## src/rtl/simple_axi_pkg.sv

```systemverilog
// Shared types for simple_axi_master and its round-robin command arbiter.
package simple_axi_pkg;

    typedef enum logic [1:0] {
        RW_NOP   = 2'b00,
        RW_WRITE = 2'b01,
        RW_READ  = 2'b10
    } rw_cmd_e;

    typedef enum logic [2:0] {
        SZ_BYTE  = 3'd0,
        SZ_HALF  = 3'd1,
        SZ_WORD  = 3'd2,
        SZ_DWORD = 3'd3
    } transfer_size_e;

    typedef enum logic [1:0] {
        RESP_OKAY   = 2'b00,
        RESP_EXOKAY = 2'b01,
        RESP_SLVERR = 2'b10,
        RESP_DECERR = 2'b11
    } axi_resp_e;

    typedef enum logic [1:0] {
        S_IDLE  = 2'd0,
        S_ISSUE = 2'd1,
        S_WAIT  = 2'd2
    } arb_state_e;

    localparam int STAT_W = 16;

endpackage

```

## src/rtl/sam_rr_pick.sv

```systemverilog
// Combinational round-robin picker: first set request at or above i_ptr, wrapping.
module sam_rr_pick #(
    parameter int N_REQ = 4,
    parameter int IDX_W = 2
) (
    input  logic [N_REQ-1:0] i_req,
    input  logic [IDX_W-1:0] i_ptr,
    output logic [N_REQ-1:0] o_grant,
    output logic [IDX_W-1:0] o_idx,
    output logic             o_any
);

    logic [IDX_W-1:0] cand;

    always_comb begin
        o_grant = '0;
        o_idx   = '0;
        o_any   = 1'b0;
        cand    = '0;
        for (int k = 0; k < N_REQ; k++) begin
            cand = IDX_W'((int'(i_ptr) + k) % N_REQ);
            if (!o_any && i_req[cand]) begin
                o_any         = 1'b1;
                o_grant[cand] = 1'b1;
                o_idx         = cand;
            end
        end
    end

endmodule

```

## src/rtl/simple_axi_master_arbiter.sv

```systemverilog
// Round-robin arbiter sharing one simple_axi_master command port among N_REQ requesters.
// Define SIMPLE_AXI_ARB_STATS_EN to add saturating per-requester completion/error counters.
module simple_axi_master_arbiter
    import simple_axi_pkg::*;
#(
    parameter int N_REQ  = 4,
    parameter int ADDR_W = 32,
    parameter int DATA_W = 64
) (
    input  logic                    i_clk,
    input  logic                    i_rst_n,
    input  logic [N_REQ-1:0]        i_req_valid,
    output logic [N_REQ-1:0]        o_req_ready,
    input  logic [N_REQ*2-1:0]      i_req_rw,
    input  logic [N_REQ*3-1:0]      i_req_size,
    input  logic [N_REQ*ADDR_W-1:0] i_req_addr,
    input  logic [N_REQ*DATA_W-1:0] i_req_wdata,
    output logic [N_REQ-1:0]        o_rsp_valid,
    output logic [DATA_W-1:0]       o_rsp_rdata,
    output logic                    o_rsp_error,
    output logic                    o_rsp_invalid,
    output logic                    o_busy,
    output logic [1:0]              m_rw,
    output logic [2:0]              m_size,
    output logic [ADDR_W-1:0]       m_addr,
    output logic [DATA_W-1:0]       m_wdata,
    output logic                    m_clear,
    input  logic [DATA_W-1:0]       m_rdata,
    input  logic                    m_wait,
    input  logic                    m_done,
    input  logic                    m_error,
    input  logic                    m_invalid
`ifdef SIMPLE_AXI_ARB_STATS_EN
    ,
    output logic [N_REQ*16-1:0]     o_stat_done,
    output logic [N_REQ*16-1:0]     o_stat_err
`endif
);

    localparam int IDX_W = (N_REQ > 1) ? $clog2(N_REQ) : 1;

    arb_state_e        state_q, state_d;
    logic [IDX_W-1:0]  rr_ptr_q, rr_ptr_d;
    logic [IDX_W-1:0]  owner_q, owner_d;
    logic [1:0]        rw_q, rw_d;
    logic [2:0]        size_q, size_d;
    logic [ADDR_W-1:0] addr_q, addr_d;
    logic [DATA_W-1:0] wdata_q, wdata_d;

    logic [N_REQ-1:0]  grant;
    logic [IDX_W-1:0]  grant_idx;
    logic              grant_any;
    logic [N_REQ-1:0]  req_ready;
    logic              done_now;

    sam_rr_pick #(.N_REQ(N_REQ), .IDX_W(IDX_W)) u_pick (
        .i_req   (i_req_valid),
        .i_ptr   (rr_ptr_q),
        .o_grant (grant),
        .o_idx   (grant_idx),
        .o_any   (grant_any)
    );

    always_comb begin
        state_d   = state_q;
        rr_ptr_d  = rr_ptr_q;
        owner_d   = owner_q;
        rw_d      = rw_q;
        size_d    = size_q;
        addr_d    = addr_q;
        wdata_d   = wdata_q;
        req_ready = '0;
        done_now  = 1'b0;
        case (state_q)
            S_IDLE: begin
                if (grant_any) begin
                    req_ready = grant;
                    owner_d   = grant_idx;
                    state_d   = S_ISSUE;
                    for (int i = 0; i < N_REQ; i++) begin
                        if (grant[i]) begin
                            rw_d    = i_req_rw[i*2 +: 2];
                            size_d  = i_req_size[i*3 +: 3];
                            addr_d  = i_req_addr[i*ADDR_W +: ADDR_W];
                            wdata_d = i_req_wdata[i*DATA_W +: DATA_W];
                        end
                    end
                end
            end
            // A misaligned command is rejected by the master in the issue cycle itself.
            S_ISSUE: begin
                if (m_done) done_now = 1'b1;
                else        state_d  = S_WAIT;
            end
            S_WAIT: begin
                if (m_done && !m_wait) done_now = 1'b1;
            end
            default: state_d = S_IDLE;
        endcase
        if (done_now) begin
            state_d  = S_IDLE;
            rr_ptr_d = (owner_q == IDX_W'(N_REQ - 1)) ? '0 : owner_q + 1'b1;
        end
    end

    always_ff @(posedge i_clk) begin
        if (!i_rst_n) begin
            state_q  <= S_IDLE;
            rr_ptr_q <= '0;
            owner_q  <= '0;
        end else begin
            state_q  <= state_d;
            rr_ptr_q <= rr_ptr_d;
            owner_q  <= owner_d;
        end
    end

    always_ff @(posedge i_clk) begin
        rw_q    <= rw_d;
        size_q  <= size_d;
        addr_q  <= addr_d;
        wdata_q <= wdata_d;
    end

    // Handshake strobes are masked during reset so an aborted transaction never reports.
    assign o_req_ready   = i_rst_n ? req_ready : '0;
    assign o_rsp_valid   = (done_now && i_rst_n) ? (N_REQ'(1) << owner_q) : '0;
    assign o_rsp_rdata   = done_now ? m_rdata : '0;
    assign o_rsp_error   = done_now & m_error;
    assign o_rsp_invalid = done_now & m_invalid;
    assign m_clear       = done_now & i_rst_n;
    assign o_busy        = (state_q != S_IDLE);
    assign m_rw          = (state_q == S_ISSUE) ? rw_q    : 2'b00;
    assign m_size        = (state_q == S_ISSUE) ? size_q  : 3'b000;
    assign m_addr        = (state_q == S_ISSUE) ? addr_q  : '0;
    assign m_wdata       = (state_q == S_ISSUE) ? wdata_q : '0;

`ifdef SIMPLE_AXI_ARB_STATS_EN
    logic [STAT_W-1:0] stat_done_q [N_REQ];
    logic [STAT_W-1:0] stat_done_d [N_REQ];
    logic [STAT_W-1:0] stat_err_q  [N_REQ];
    logic [STAT_W-1:0] stat_err_d  [N_REQ];

    always_comb begin
        for (int i = 0; i < N_REQ; i++) begin
            stat_done_d[i] = stat_done_q[i];
            stat_err_d[i]  = stat_err_q[i];
            if (o_rsp_valid[i] && (stat_done_q[i] != '1))
                stat_done_d[i] = stat_done_q[i] + 1'b1;
            if (o_rsp_valid[i] && o_rsp_error && (stat_err_q[i] != '1))
                stat_err_d[i] = stat_err_q[i] + 1'b1;
        end
    end

    always_ff @(posedge i_clk) begin
        for (int i = 0; i < N_REQ; i++) begin
            if (!i_rst_n) begin
                stat_done_q[i] <= '0;
                stat_err_q[i]  <= '0;
            end else begin
                stat_done_q[i] <= stat_done_d[i];
                stat_err_q[i]  <= stat_err_d[i];
            end
        end
    end

    for (genvar g = 0; g < N_REQ; g++) begin : g_stat
        assign o_stat_done[g*16 +: 16] = stat_done_q[g];
        assign o_stat_err[g*16 +: 16]  = stat_err_q[g];
    end
`endif

endmodule

```

## config.mk

```make
export PLATFORM = asap7
export DESIGN_NAME = simple_axi_master_arbiter
export DESIGN_NICKNAME = d
export VERILOG_FILES = /design/src/rtl/simple_axi_pkg.sv /design/src/rtl/sam_rr_pick.sv /design/src/rtl/simple_axi_master_arbiter.sv
export SDC_FILE = /design/constraint.sdc
export NUM_CORES = 1
export LEC_CHECK = 0
export BUFFER_PORTS_ARGS = -buffer_cell BUFx2_ASAP7_75t_R
export CORE_AREA = 1 1 21.2 21.4
export CORNER = BC
export CTS_BUF_LIST = BUFx4_ASAP7_75t_R BUFx8_ASAP7_75t_R
export CTS_CLUSTER_DIAMETER = 40
export DETAILED_ROUTE_END_ITERATION = 6
export DIE_AREA = 0 0 22.2 22.4
export PLACE_DENSITY_LB_ADDON = 0.25
export SYNTH_ARGS = -nofsm -noshare
export SYNTH_HDL_FRONTEND = slang
export SYNTH_HIERARCHICAL = 1
export SYNTH_MINIMUM_KEEP_SIZE = 0
export SYNTH_SLANG_ARGS = --single-unit
```

## constraint.sdc

```tcl
# times in ps, capacitances in fF
create_clock -name i_clk -period 370 [get_ports i_clk]
set_clock_uncertainty 10 [all_clocks]
set_input_delay 111 -clock i_clk [delete_from_list [all_inputs] [get_ports i_clk]]
set_output_delay 111 -clock i_clk [all_outputs]
set_load 10 [all_outputs]
```

### Word-level counts from Yosys, hierarchy flattened

Cells that the tools add are included.

| storage, ports and cells | value |
|---|---|
| register bits after elaboration | 107 |
| output and inout port bits | 177 |
| word-level logic and storage cells | 113 |
| bits of input ports | 478 |

| operators by class | value |
|---|---|
| eq/ne operators | 5 |
| magnitude comparators | 8 |
| shift-type cells | 1 |
| bitwise gates (word level) | 8 |
| $add $sub $neg | 4 |
| reduce and logical (&&, ||, !) cells | 20 |
| muxes and demuxes | 60 |

Operators with widths:

| operator | number |
|---|---|
| 64-bit two-way mux | 6 |
| 32-bit two-way mux | 5 |
| 4-bit two-way mux | 8 |
| 2-bit two-way mux | 12 |
| 3-bit two-way mux | 5 |
| 1-bit two-way mux | 14 |
| 2-bit by 3-bit less-than comparator with 1-bit output, second input constant | 4 |
| 4-bit OR | 3 |
| 1-bit logical AND | 9 |
| 1-bit binary-select mux with 2-bit select | 4 |
| 1-bit demux with 2-bit select | 4 |
| 2-bit by 1-bit greater-or-equal comparator with 1-bit output, second input constant | 4 |
| 2-bit one-hot mux with 3 select lines | 1 |
| 3-bit AND reduction | 2 |
| 2-bit by 1-bit adder with 2-bit output, second input constant | 2 |
| 2-bit adder, second input constant | 2 |
| 2-bit == test, second input constant | 2 |
| 1-bit logical NOT | 4 |
| 2-bit inequality test, second input constant | 2 |
| 4-bit nonzero test | 1 |
| 1-bit by 2-bit left shift with 4-bit output, first input constant | 1 |
| 1-bit bitwise AND | 3 |
| 2-bit by 1-bit == test with 1-bit output, second input constant | 1 |
| 2-bit logical NOT | 1 |
| other kinds (5) | 6 |

### Depth between registers and ports, before layout

Gate-level depths: netlist of run 1.

| logic depth | value |
|---|---|
| depth after elaboration | 16 |
| depth in mapped cells | 13 |

### Modules after synthesis

The synthesis of run 1 kept the hierarchy.

By module, submodules not included:

| module | times used | cells an instance | area an instance (µm²) | sequential area each (µm²) |
|---|---|---|---|---|
| simple_axi_master_arbiter | 1 | 1233 | 130.739 | 31.201 |
| sam_rr_pick | 1 | 33 | 3.645 | 0.000 |

### Worst setup path before layout of run 1

OpenSTA, ideal clock, no wires.

| timing path | value |
|---|---|
| kind | input to output |
| start | input i_req_valid[0] |
| end | output o_req_ready[3] |
| path buffers | 5 |
| stages on the path | 9 |
| required time | 249.0 ps |
| slack | -51.3 ps |
| arrival | 300.3 ps |
| cell sequence | BUFx12f NAND2x2 AO21x1 OA211x2 BUFx2 BUFx3 BUFx2 BUFx2 AND3x1 |

| on the way | value |
|---|---|
| cells in the longest elaborated chain, start to end | 15 |

Ends and longest elaborated chain:

| item | RTL line | text |
|---|---|---|
| from (decl) | simple_axi_master_arbiter.sv:12 | `input logic [N_REQ-1:0] i_req_valid,` |
| 1-bit binary-select mux with 2-bit select | sam_rr_pick.sv:22 | `if (!o_any && i_req[cand]) begin` |
| 1-bit two-way mux (not written as such) | sam_rr_pick.sv:22 |  |
| 1-bit two-way mux | sam_rr_pick.sv:22 |  |
| 1-bit logical NOT | sam_rr_pick.sv:22 |  |
| 1-bit logical AND | sam_rr_pick.sv:22 |  |
| 1-bit two-way mux | sam_rr_pick.sv:22 |  |
| 1-bit logical NOT | sam_rr_pick.sv:22 |  |
| 1-bit logical AND | sam_rr_pick.sv:22 |  |
| 1-bit two-way mux | sam_rr_pick.sv:22 |  |
| 1-bit logical NOT | sam_rr_pick.sv:22 |  |
| 1-bit logical AND | sam_rr_pick.sv:22 |  |
| 4-bit two-way mux (*) | sam_rr_pick.sv:22 |  |
| via grant[3] | simple_axi_master_arbiter.sv:50 | `logic [N_REQ-1:0] grant;` |
| 4-bit two-way mux (*) | simple_axi_master_arbiter.sv:76 | `if (grant_any) begin` |
| 4-bit two-way mux (*) | simple_axi_master_arbiter.sv:74 | `case (state_q)` |
| 4-bit two-way mux (*) | simple_axi_master_arbiter.sv:126 | `assign o_req_ready = i_rst_n ? req_ready : '0;` |
| to (decl) | simple_axi_master_arbiter.sv:13 | `output logic [N_REQ-1:0] o_req_ready,` |

Mark *: on every way through the listed nets, which the timed path passes. The rest lies on a longest branch. The select of a mux whose other input is x is not followed.

### Final worst setup path of run 1

| timing path | value |
|---|---|
| start | input m_wait |
| end | output o_rsp_rdata[62] |

| on the way | value |
|---|---|
| cells in the longest elaborated chain, start to end | 5 |

Ends and longest elaborated chain:

| item | RTL line | text |
|---|---|---|
| from (decl) | simple_axi_master_arbiter.sv:29 | `input logic m_wait,` |
| 1-bit logical NOT | simple_axi_master_arbiter.sv:96 | `if (m_done && !m_wait) done_now = 1'b1;` |
| 1-bit logical AND | simple_axi_master_arbiter.sv:96 |  |
| 1-bit two-way mux | simple_axi_master_arbiter.sv:96 |  |
| 1-bit one-hot mux with 2 select lines | simple_axi_master_arbiter.sv:74 |  |
| 64-bit two-way mux | simple_axi_master_arbiter.sv:128 | `assign o_rsp_rdata = done_now ? m_rdata : '0;` |
| to (decl) | simple_axi_master_arbiter.sv:19 | `output logic [DATA_W-1:0] o_rsp_rdata,` |

No other way between the ends.

==> results of run 1 <==
## worst register-to-register path: cells and delay by family, from the launching register on
kind / cells / stage delay, ps
AOI/OAI and AO/OA: 5 / 94
buffers and inverters: 4 / 162
DFF: 1 / 38
and+or+nand+nor: 1 / 19
## area by class of cell
cell class | instances | area [sq um]
Sequential cell | 107 | 31.2
Timing Repair Buffer | 708 | 54.7
Inverter | 216 | 9.58
Fill cell | 2298 | 224
Clock inverter | 3 | 0.262
Clock buffer | 13 | 1.47
Multi-Input combinational cell | 830 | 82.5
Tap cell | 150 | 4.37
## sequential cells by signal (all words and copies together), names as in the netlist
signal,cells
wdata_q,64
addr_q,32
size_q,3
owner_q,2
rr_ptr_q,2
rw_q,2
state_q,2
## repair_timing
item                                    in CTS  in global routing
cloned                                       0                  0
gates resized for setup                      1                 28
endpoints found under the setup margin      66                 46
endpoints found under the hold margin        0                  0
setup buffers                                3                  0
hold buffers                                 0                  0
pin swaps                                    1                  0
## through the flow
step / power [mW] / instance area, sq um / std cells / hold slack, ps / setup TNS, ps
2_1_floorplan: 1.85 / 135 / 1266 / 25.5 / -4.65
3_3_place_gp: 2.11 / 182 / 2008 / 26.2 / 0
3_5_place_dp: 2.12 / 182 / 2008 / 26.5 / 0
4_1_cts: 2.37 / 184 / 2027 / 26.9 / 0
5_1_grt: 2.44 / 184 / 2027 / 27.9 / 0
6_report: 2.36 / 184 / 2027 / 26.8 / -4.59
## cells by family after synthesis
kind of cell,Yosys count,share of synthesized area [%]
AOI/OAI and AO/OA,532,41.7
and+or+nand+nor,298,19.6
DFF,107,23.2
buffers and inverters,329,15.6
## final timing paths
path                                  from                     to  depth (start not counted)
setup / recovery                    m_wait        o_rsp_rdata[62]                          6
setup reg to reg  rr_ptr_q[0]$_SDFFE_PN0P_  wdata_q[35]$_DFFE_PP_                         10
hold / removal       wdata_q[34]$_DFFE_PP_  wdata_q[34]$_DFFE_PP_                          1
hold reg to reg      wdata_q[34]$_DFFE_PP_  wdata_q[34]$_DFFE_PP_                          1
## placed cells by master (no fill, tap or decap), types with 2 or more instances in the layout
cell type,Yosys,routed
BUFx2,72,629
AND4x1,4,4
DFFHQNx1,107,106
INVx2,0,3
NOR2x1,204,204
OA21x2,3,3
AND2x2,71,71
AO21x1,312,312
INVx1,215,213
BUFx6f,2,25
AND3x2,0,2
NAND2x2,2,3
AND3x1,6,3
NAND2x1,5,4
OA211x2,7,7
OR4x1,2,2
BUFx8,0,2
AOI21x1,103,103
AOI22x1,102,102
BUFx3,11,52
OR3x1,3,3
BUFx4,0,11
## routing by layer
| layer | share of wire, % | global-route usage (%) | up-vias |
|---|---|---|---|
| M6 | 0 | 0 | 0 |
| M5 | 8.8 | 6.22 | 0 |
| M4 | 16 | 7.46 | 332 |
| M3 | 42 | 20.3 | 1060 |
| M7 | 0 | 0 | - |
| M2 | 33 | 22.0 | 6660 |
| M1 | - | - | 5351 |
## power breakdown
part           internal [mW]  total (mW)  switching [mW]
clock network          0.101       0.256           0.156
registers              0.693       0.830           0.137
logic                  0.507        1.27           0.768
total                   1.30        2.36            1.06
==> summary.md, run 1 <==
| Metric | Value |
|---|---|
| # setup viols final | 15 |
| Crit path max fanout | 46 |
| Top FF cell, synth | DFFHQNx1 |
| DP Wirelength | 4030 microns |
| Average footprint of a synthesized cell | 0.106 sq um |
| TritonCTS clock tree | built |
| H-tree depth | 3 |
| Final worst slack | -0.959 ps |
| Root Buffer | BUFx4 |
| Nets | 2350 |
| CP most frequent cell | BUFx2 |
| Gpl congestion | 0.700 |
| # diodes | 0 |
| IO Pins | 655 |
| Post-Syn Nets | 1744 |
| WP data required | 249 ps |
| Synth area leaders | DFFHQNx1, AO21x1, NOR2x1 |
| CTS Buf Count | 9 |
| Register area share after synthesis | 23.2% |
| Worst skew pair latency | 52 ps |
| CP arrival | 250 ps |
| Post-synth top area share | 23.2% |
| Count leader, synth | AO21x1 |
| Pins Over Slew Limit | 0 |
| Antenna-violating nets left | 0 |
| Die Width | 22.2 microns |
| Yosys Warn Count | 33 |
| Worst-path clk slew | 21 ps |
| Yosys reg bits | 107 |
| 1st-iter DRT viols | 209 |
| Vias in the first global route | 13300 |
| Cell family with most CP delay | buffers and inverters |
| Final Cycle Share | 100% |
| Die Area | 497 sq um |
| Core area | 408 sq um |
| Distinct cells, synth | 28 |
| DRC viols | 0 |
| Startpoint types | primary input |
| Wire length on M4 | 791 microns |
| Layout area overhead | 37.0% |
| Bufs and invs on worst path | 3 |
| Run status | finished with violations |
| Die H | 22.4 microns |
| Worst path cell trace | BUFx2 -> OR3x1 -> AOI21x1 -> BUFx10 -> AND2x2 -> BUFx2 |
| Largest net degree at the start of global routing | 77 |
| M3 Wirelength | 2030 microns |
| Synthesized area | 134 sq um |
| Async set-reset flop share out of synthesis | 0% |
| Max stage delay on crit path | 26 ps |
| Final wirelength | 4810 microns |
| Initial Util | 32.9% |
| Slew headroom | 49.4% |
| GRT Overall Usage | 11.3% |
| Failing checks | negative setup slack |
| Drt via density | 6.61 |
| Layout cell share with drive strength beyond 1 | 43.5% |
| Via Count | 13400 |
| First-pass DRT Iterations | 4 |
| Synth cell count leaders | AO21x1, INVx1, NOR2x1, DFFHQNx1, AOI21x1 |
| RSZ-0062 raised after global routing | false |
| Worst-Margin Slew | 162 ps |
| Global-route wire length before repair | 7000 microns |
| Crit end category | output pin |
| PortBufs | 654 |
| GR Overflow Total | 0 |
| Peak VDD IR | 3.39 mV |
| Power density of the placed cells | 12800 nW/um^2 |
| # rows | 75 |
| Fin util | 45.1% |
| Critical path type | primary input to output pin |
| Reg2Reg Setup Slack | 35 ps |
| CP max-delay cell | OR3x1 |
| CTS Sinks | 107 |
| Final-report hold violation count | 0 |
| Post-DR wirelength/cell | 2.37 microns |
| Leak | 107 nW |
| M2 WL | 1560 microns |
| Gate Count Post-Synth | 1266 |
| Fin crit period | 371 ps |
| Clk buf depth | 2 |
| Hold crit path type | register to register |
| Largest area contributor in the netlist | DFFHQNx1 |
| Post-place setup slack | 1.02 ps |
| Fmax | 2700 MHz |
| Max Cap Viol | 0 |
No activity file was read; power rests on OpenSTA's default activity.
==> run 2: changes to the inputs <==
ABC_AREA = 1   (was not set)
CORE_AREA = not set   (was 1 1 21.2 21.4)
CORE_MARGIN = 1   (was not set)
CORE_UTILIZATION = 40   (was not set)
DIE_AREA = not set   (was 0 0 22.2 22.4)
GPL_TIMING_DRIVEN = 0   (was not set)
clock period = 390 ps   (was 370 ps; I/O delays follow)
==> summary.md, run 2 <==
| Metric | Value |
|---|---|
| Run status | finished with violations |
| Failing checks | negative setup slack |
| Gate Count Post-Synth | 1759 (+39%) |
| Total Power | 4.33 mW (+84%) |
| DRC viols | 0 (unchanged) |
| Fmax | 2470 MHz |
| Synthesized area | 183 sq um (+36%) |
| Reg2Reg Setup Slack | 32 ps (-3 ps) |
| Post-route cell area | 244 sq um (+33%) |
| Worst skew pair latency | 45 ps (-7 ps) |
| Initial Util | 40.6% (+7.7 points) |
| Antenna-violating nets left | 0 (unchanged) |
| Startpoint types | primary input |
| Bufs and invs on worst path | 5 (+2) |
| Die Area | 546 sq um (+9.8%) |
| Post-DR wirelength/cell | 2.40 microns (+1.1%) |
| Crit path max fanout | 4 (-91%) |
| Post-synth top area share | 20.4% (-2.8 points) |
| Worst path cell trace | BUFx12f -> INVx5 -> OAI21x1 -> NOR2x1 -> AOI21x1 -> BUFx3 -> BUFx6f -> NAND3x2 -> NAND3x1 -> AND3x4 -> BUFx12f |
| CTS Sinks | 107 (unchanged) |
| Reg-to-Reg Start | rr_ptr_q[0]$_SDFFE_PN0P_ |
| Layout area overhead | 33.7% |
| Final worst slack | -14.9 ps (-13.9 ps) |
| Yosys Warn Count | 33 (unchanged) |
| Wire length on M4 | 864 microns (+9.2%) |
| Number of flip-flops in the largest register | 64 (unchanged) |
| Hold-critical path endpoint | addr_q[4]$_DFFE_PP_ |
| WP data required | 263 ps (+14 ps) |
| H-tree depth | 3 (unchanged) |
| Power density of the placed cells | 17700 nW/um^2 (+38%) |
| Register area share after synthesis | 17.1% (-6.1 points) |
| Layout cell share with drive strength beyond 1 | 36.3% (-7.2 points) |
| Largest net degree at the start of global routing | 19 (-75%) |
| Distinct cells, synth | 27 (-3.6%) |
| # setup viols final | 4 (-11) |
| PortBufs | 653 (-0.15%) |
| Nets | 2944 (+25%) |
| GR Overflow Total | 0 (unchanged) |
| Final std cells w/o fill | 2627 (+30%) |
| Core area | 449 sq um (+10%) |
| Area after DPL | 236 sq um (+30%) |
| Biggest regs | wdata_q: 64 flops, addr_q: 32 flops, size_q: 3 flops |
| M2 WL | 2170 microns (+38%) |
| Max stage delay on crit path | 23 ps (-2 ps) |
| Cell family with most CP delay | buffers and inverters |
| GRT Overall Usage | 13.6% (+2.3 points) |
| Async set-reset flop share out of synthesis | 0% (unchanged) |
| Root Buffer | BUFx8 |
| Final-report hold violation count | 0 (unchanged) |
| M3 Wirelength | 2700 microns (+33%) |
| Critical path type | primary input to output pin |
| Slew headroom | 78.6% (+29 points) |
| TritonCTS clock tree | built |
| Worst-path clk slew | 16 ps (-5 ps) |
| Largest Register | wdata_q |
| CP max-delay cell | AND3x4 |
| Min-delay src | addr_q[4]$_DFFE_PP_ |
| IO Pins | 655 (unchanged) |
| Die H | 23.4 microns (+4.3%) |
| Clk buf depth | 2 (unchanged) |
| Pins Over Slew Limit | 0 (unchanged) |
| First-pass DRT Iterations | 4 (unchanged) |
| Average footprint of a synthesized cell | 0.104 sq um (-2.2%) |
| Fin crit period | 405 ps |
| Largest area contributor in the netlist | NAND2x1 |
| Max Cap Viol | 0 (unchanged) |
| DP Wirelength | 5240 microns (+30%) |
| Yosys reg bits | 107 (unchanged) |
| RR Endpoint | wdata_q[34]$_DFFE_PP_ |
| Worst hold margin | 34.8 ps (+7.93 ps) |
| Die Width | 23.4 microns (+5.2%) |
| Vias in the first global route | 16600 (+25%) |
| # diodes | 0 (unchanged) |
| Count leader, synth | NAND2x1 |
| Peak VDD IR | 6.33 mV (+87%) |
| Gpl congestion | 0.614 (-12%) |
| Synth area leaders | NAND2x1, DFFHQNx1, AOI21x1 |
| Final Cycle Share | 104% |
| Hold crit path type | register to register |
| CTS Buf Count | 9 (unchanged) |
| Worst-Margin Slew | 68.3 ps (-93.4 ps) |
| Top FF cell, synth | DFFHQNx1 |
| RSZ-0062 raised after global routing | true |
| Synth cell count leaders | NAND2x1, INVx1, AOI21x1, OAI21x1, NOR2x1 |
| Leak | 154 nW (+44%) |
| Dpl cells | 2568 (+28%) |
| 1st-iter DRT viols | 204 (-2.4%) |
| Commonest non-fill, non-tap cells in the layout | BUFx2, NAND2x1, INVx1 |
| CP arrival | 278 ps (+28 ps) |
| CP most frequent cell | BUFx12f |
| Drt via density | 6.48 (-2.0%) |
| Commonest non-fill, non-tap cell in the layout | BUFx2 |
| Hold depth | 3 (+2) |
| Via Count | 17000 (+27%) |
| Final wirelength | 6300 microns (+31%) |
| # rows | 78 (+4.0%) |
| R2R depth | 16 (+6) |
| Global-route wire length before repair | 9090 microns (+30%) |
| Crit end category | output pin |
| Post-Syn Nets | 2237 (+28%) |
## run 2: worst max-delay path by stage
| stage | start | end | slack, ps | cells after the start |
|---|---|---|---|---|
| after global routing | rr_ptr_q[0]$_SDFFE_PN0P_ | o_req_ready[3] | -21 | 11 |
| after CTS | rr_ptr_q[0]$_SDFFE_PN0P_ | o_req_ready[1] | -22 | 14 |
| after global placement | i_req_valid[2] | o_req_ready[3] | -95 | 14 |
| final | i_req_valid[0] | o_req_ready[0] | -15 | 11 |
| after detailed placement | i_req_valid[2] | o_req_ready[3] | -96 | 14 |
| after floorplan | i_req_valid[2] | o_req_ready[1] | -24 | 12 |
## run 2: cell type report
cell class	instances	area, sq um
Fill cell	2598	205
Multi-Input combinational cell	1182	126
Timing Repair Buffer	708	54.0
Sequential cell	107	31.2
Inverter	325	14.6
Buffer	133	10.8
Tap cell	156	4.55
Clock buffer	10	1.75
Clock inverter	6	0.802
## run 2: timing repair
action	CTS	global route
cloned	1	0
setup buffers	34	20
pin swaps	27	24
hold buffers	0	0
endpoints found under the setup margin	6	19
resized for setup	43	20
## run 2: where the power goes
part / switching, mW / leakage (nW) / internal, mW
Sequential: 0.141 / 16.7 / 0.799
Clock: 0.170 / 1.98 / 0.128
Combinational: 2.06 / 135 / 1.04
## run 2: layer usage
layer / global-route usage, % / vias to the layer above
M6: 0 / 0
M3: 25.1 / 1163
M5: 6.37 / 2
M4: 6.15 / 422
M2: 29.6 / 8586
M1: - / 6843
M7: 0 / -
## run 2: cells by family after synthesis
group           count (synthesis)  synth area share [%]
buf+inv                       470                  14.3
simple gates                  749                  40.8
xor+xnor                        3                 0.263
flops                         107                  17.1
compound gates                430                  27.5
## run 2: stage by stage
step / util (%) / setup WS (ps) / TNS [ps]
2_1_floorplan: - / -23.9 / -92.4
3_3_place_gp: 52.6 / -95.3 / -1567
3_5_place_dp: 52.6 / -95.7 / -1853
4_1_cts: 54.0 / -21.6 / -79.3
5_1_grt: 54.4 / -21.3 / -73.7
6_report: 54.4 / -14.9 / -45.5
## run 2: worst register-to-register path, stage by stage, from the launching register on
cell and delay, ps:
DFFHQNx1 43, INVx3 15, BUFx12f 20, NAND2x2 11
OAI21x1 14, NAND2x2 14, NAND2x2 13, OAI21x1 18
NAND2x1 12, NAND3x1 21, BUFx3 29, BUFx2 41
BUFx2 41, AOI21x1 14, INVx1 10, AOI21x1 10
OAI21x1 13
==> run 3: changes to the inputs <==
==> constraint.sdc (replaced) <==
# times in ps, capacitances in fF
create_clock -name i_clk -period 390 [get_ports i_clk]
set_clock_uncertainty 10 [all_clocks]
set_input_delay 0 -clock i_clk [delete_from_list [all_inputs] [get_ports i_clk]]
set_output_delay 0 -clock i_clk [all_outputs]
set_load 10 [all_outputs]
==> summary.md, run 3 (same netlist as run 2, synthesis figures left out) <==
| Metric | Value |
|---|---|
| Max stage delay on crit path | 37 ps (+14 ps) |
| Max Cap Viol | 0 (unchanged) |
| DRC viols | 0 (unchanged) |
| Fin util | 68.7% (+14 points) |
| Final worst slack | 9.11 ps (+24.0 ps) |
| Fillers | 2066 (-20%) |
| Layout cell share with drive strength beyond 1 | 53.2% (+17 points) |
| Final std cells w/o fill | 3559 (+35%) |
| # diodes | 0 (unchanged) |
| Setup_tns | 0 ps (+45.5 ps) |
| CP max-delay cell | DFFHQNx1 |
| Via Count | 22300 (+31%) |
| Vias in the first global route | 19500 (+18%) |
| Total Power | 5.08 mW (+17%) |
| Run status | finished with violations |
| Slew headroom | 76.6% (-2.0 points) |
| Post-DR wirelength/cell | 2.12 microns (-12%) |
| Die Width | 23.4 microns (unchanged) |
| Die Area | 546 sq um (unchanged) |
| Gpl congestion | 0.610 (-0.60%) |
| CP most frequent cell | BUFx2 |
| Dpl cells | 2568 (unchanged) |
| Nets | 3878 (+32%) |
| First-pass DRT Iterations | 4 (unchanged) |
| Post-place setup slack | 27.3 ps (+123 ps) |
| Number of flip-flops in the largest register | 64 (unchanged) |
| Bufs and invs on worst path | 10 (+5) |
| Die H | 23.4 microns (unchanged) |
| 1st-iter DRT viols | 271 (+33%) |
| Global-route wire length before repair | 9700 microns (+6.7%) |
| Biggest regs | wdata_q: 64 flops, addr_q: 32 flops, size_q: 3 flops |
| Cell family with most CP delay | buffers and inverters |
| Worst hold margin | -1.29 ps (-36.1 ps) |
| Root Buffer | BUFx8 |
| TritonCTS clock tree | built |
| Worst skew pair latency | 45 ps (about the same) |
| Hold crit path type | primary input to register |
| Final-report hold violation count | 1 (+1) |
| DP Wirelength | 5150 microns (-1.8%) |
| Antenna-violating nets left | 0 (unchanged) |
| Worst path cell trace | INVx1 -> BUFx6f -> BUFx12f -> NOR2x2 -> NOR2x1 -> NAND2x1 -> OAI21x1 -> NAND3x1 -> NAND3x1 -> BUFx2 -> BUFx3 -> BUFx2 -> AOI21x1 -> BUFx2 -> INVx1 -> AOI21x1 -> BUFx2 -> OAI21x1 -> BUFx2 |
| Largest Register | wdata_q |
| GR Overflow Total | 0 (unchanged) |
| Commonest non-fill, non-tap cells in the layout | BUFx2, NAND2x1, INVx1 |
| CTS Buf Count | 9 (unchanged) |
| Crit end category | register |
| Worst-Margin Slew | 74.9 ps (+6.54 ps) |
| WP data required | 422 ps (+159 ps) |
| Fin crit period | 381 ps (-24.0 ps) |
| # setup viols final | 0 (-4) |
| GRT Overall Usage | 14.1% (+0.52 points) |
| Clk buf depth | 2 (unchanged) |
| CP arrival | 413 ps (+135 ps) |
| Multi-input gate area | 125 sq um (-0.99%) |
| Core area | 449 sq um (unchanged) |
| Startpoint types | register |
| Pins Over Slew Limit | 0 (unchanged) |
| Seq. cell area | 31.2 sq um (unchanged) |
| Peak VDD IR | 6.52 mV (+3.0%) |
| Failing checks | negative hold slack |
| Drt via density | 6.27 (-3.2%) |
| Largest net degree at the start of global routing | 20 (+1) |
| Reg2Reg Setup Slack | 9 ps (-23 ps) |
| H-tree depth | 3 (unchanged) |
| Area after DPL | 235 sq um (-0.57%) |
| Crit path max fanout | 10 (+6) |
| Leak | 193 nW (+25%) |
| Critical path type | register to register |
| Power density of the placed cells | 16500 nW/um^2 (-7.1%) |
| Initial Util | 40.6% (unchanged) |
| CTS Sinks | 107 (unchanged) |
| Commonest non-fill, non-tap cell in the layout | BUFx2 |
| Final Cycle Share | 97.7% (-6.2 points) |
| Layout area overhead | 68.9% |
| RSZ-0062 raised after global routing | false |
| IO Pins | 655 (unchanged) |
| Fmax | 2630 MHz (+6.3%) |
| PortBufs | 653 (unchanged) |
| Worst-path clk slew | 17 ps (about the same) |
| Final wirelength | 7550 microns (+20%) |
| Post-route cell area | 308 sq um (+26%) |
| # rows | 78 (unchanged) |
| Postcts setup bufs | 0 (-100%) |
-- run 3: changes by cell type in the layout (fill, tap and decap cells not counted), moves of 4 or more --
| cell | change |
|---|---|
| BUFx3 | -37 |
| AND3x4 | -4 |
| NOR2x1 | +5 |
| INVx1 | +6 |
| BUFx2 | +982 |
| BUFx12f | -5 |
| AND3x1 | +4 |
| BUFx6f | -7 |
| NOR2x2 | -5 |
-- run 3: path summary, 6_finish.rpt --
path,from,end,cells past startpoint
max,rr_ptr_q[0]$_SDFFE_PN0P_,addr_q[30]$_DFFE_PP_,19
min,i_req_addr[98],addr_q[2]$_DFFE_PP_,7
max reg2reg,rr_ptr_q[0]$_SDFFE_PN0P_,addr_q[30]$_DFFE_PP_,19
min reg2reg,wdata_q[0]$_DFFE_PP_,wdata_q[0]$_DFFE_PP_,3
-- run 3: layout make-up --
cell class	instances	share of cell area [%]
Buffer	144	3.89
Clock buffer	10	0.544
Clock inverter	4	0.175
Inverter	325	4.64
Multi-Input combinational cell	1182	40.6
Sequential cell	107	10.1
Tap cell	156	1.47
Timing Repair Buffer	1631	38.6
-- run 3: timing repair --
item                                    in CTS  in global routing
endpoints found under the setup margin       1                 44
hold buffers                               518                460
hold endpoints to repair                   107                101
resized for setup                            0                 16
-- run 3: routing by layer --
layer	GRT usage [%]	wire (microns)
M7	0.302	0
M4	5.91	906
M3	28.7	3780
M6	0	0
M2	28.4	2360
M5	5.94	501
-- run 3: tightest hold or removal path: stages --
cell	delay [ps]
BUFx2	10
BUFx2	12
INVx1	6
NAND2x1	7
NAND3x1	13
OAI21x1	7
BUFx2	12
-- run 3: power by group --
part | internal [mW] | switching, mW
combinational | 1.56 | 2.30
sequential | 0.800 | 0.145
clock | 0.117 | 0.159
total | 2.48 | 2.61
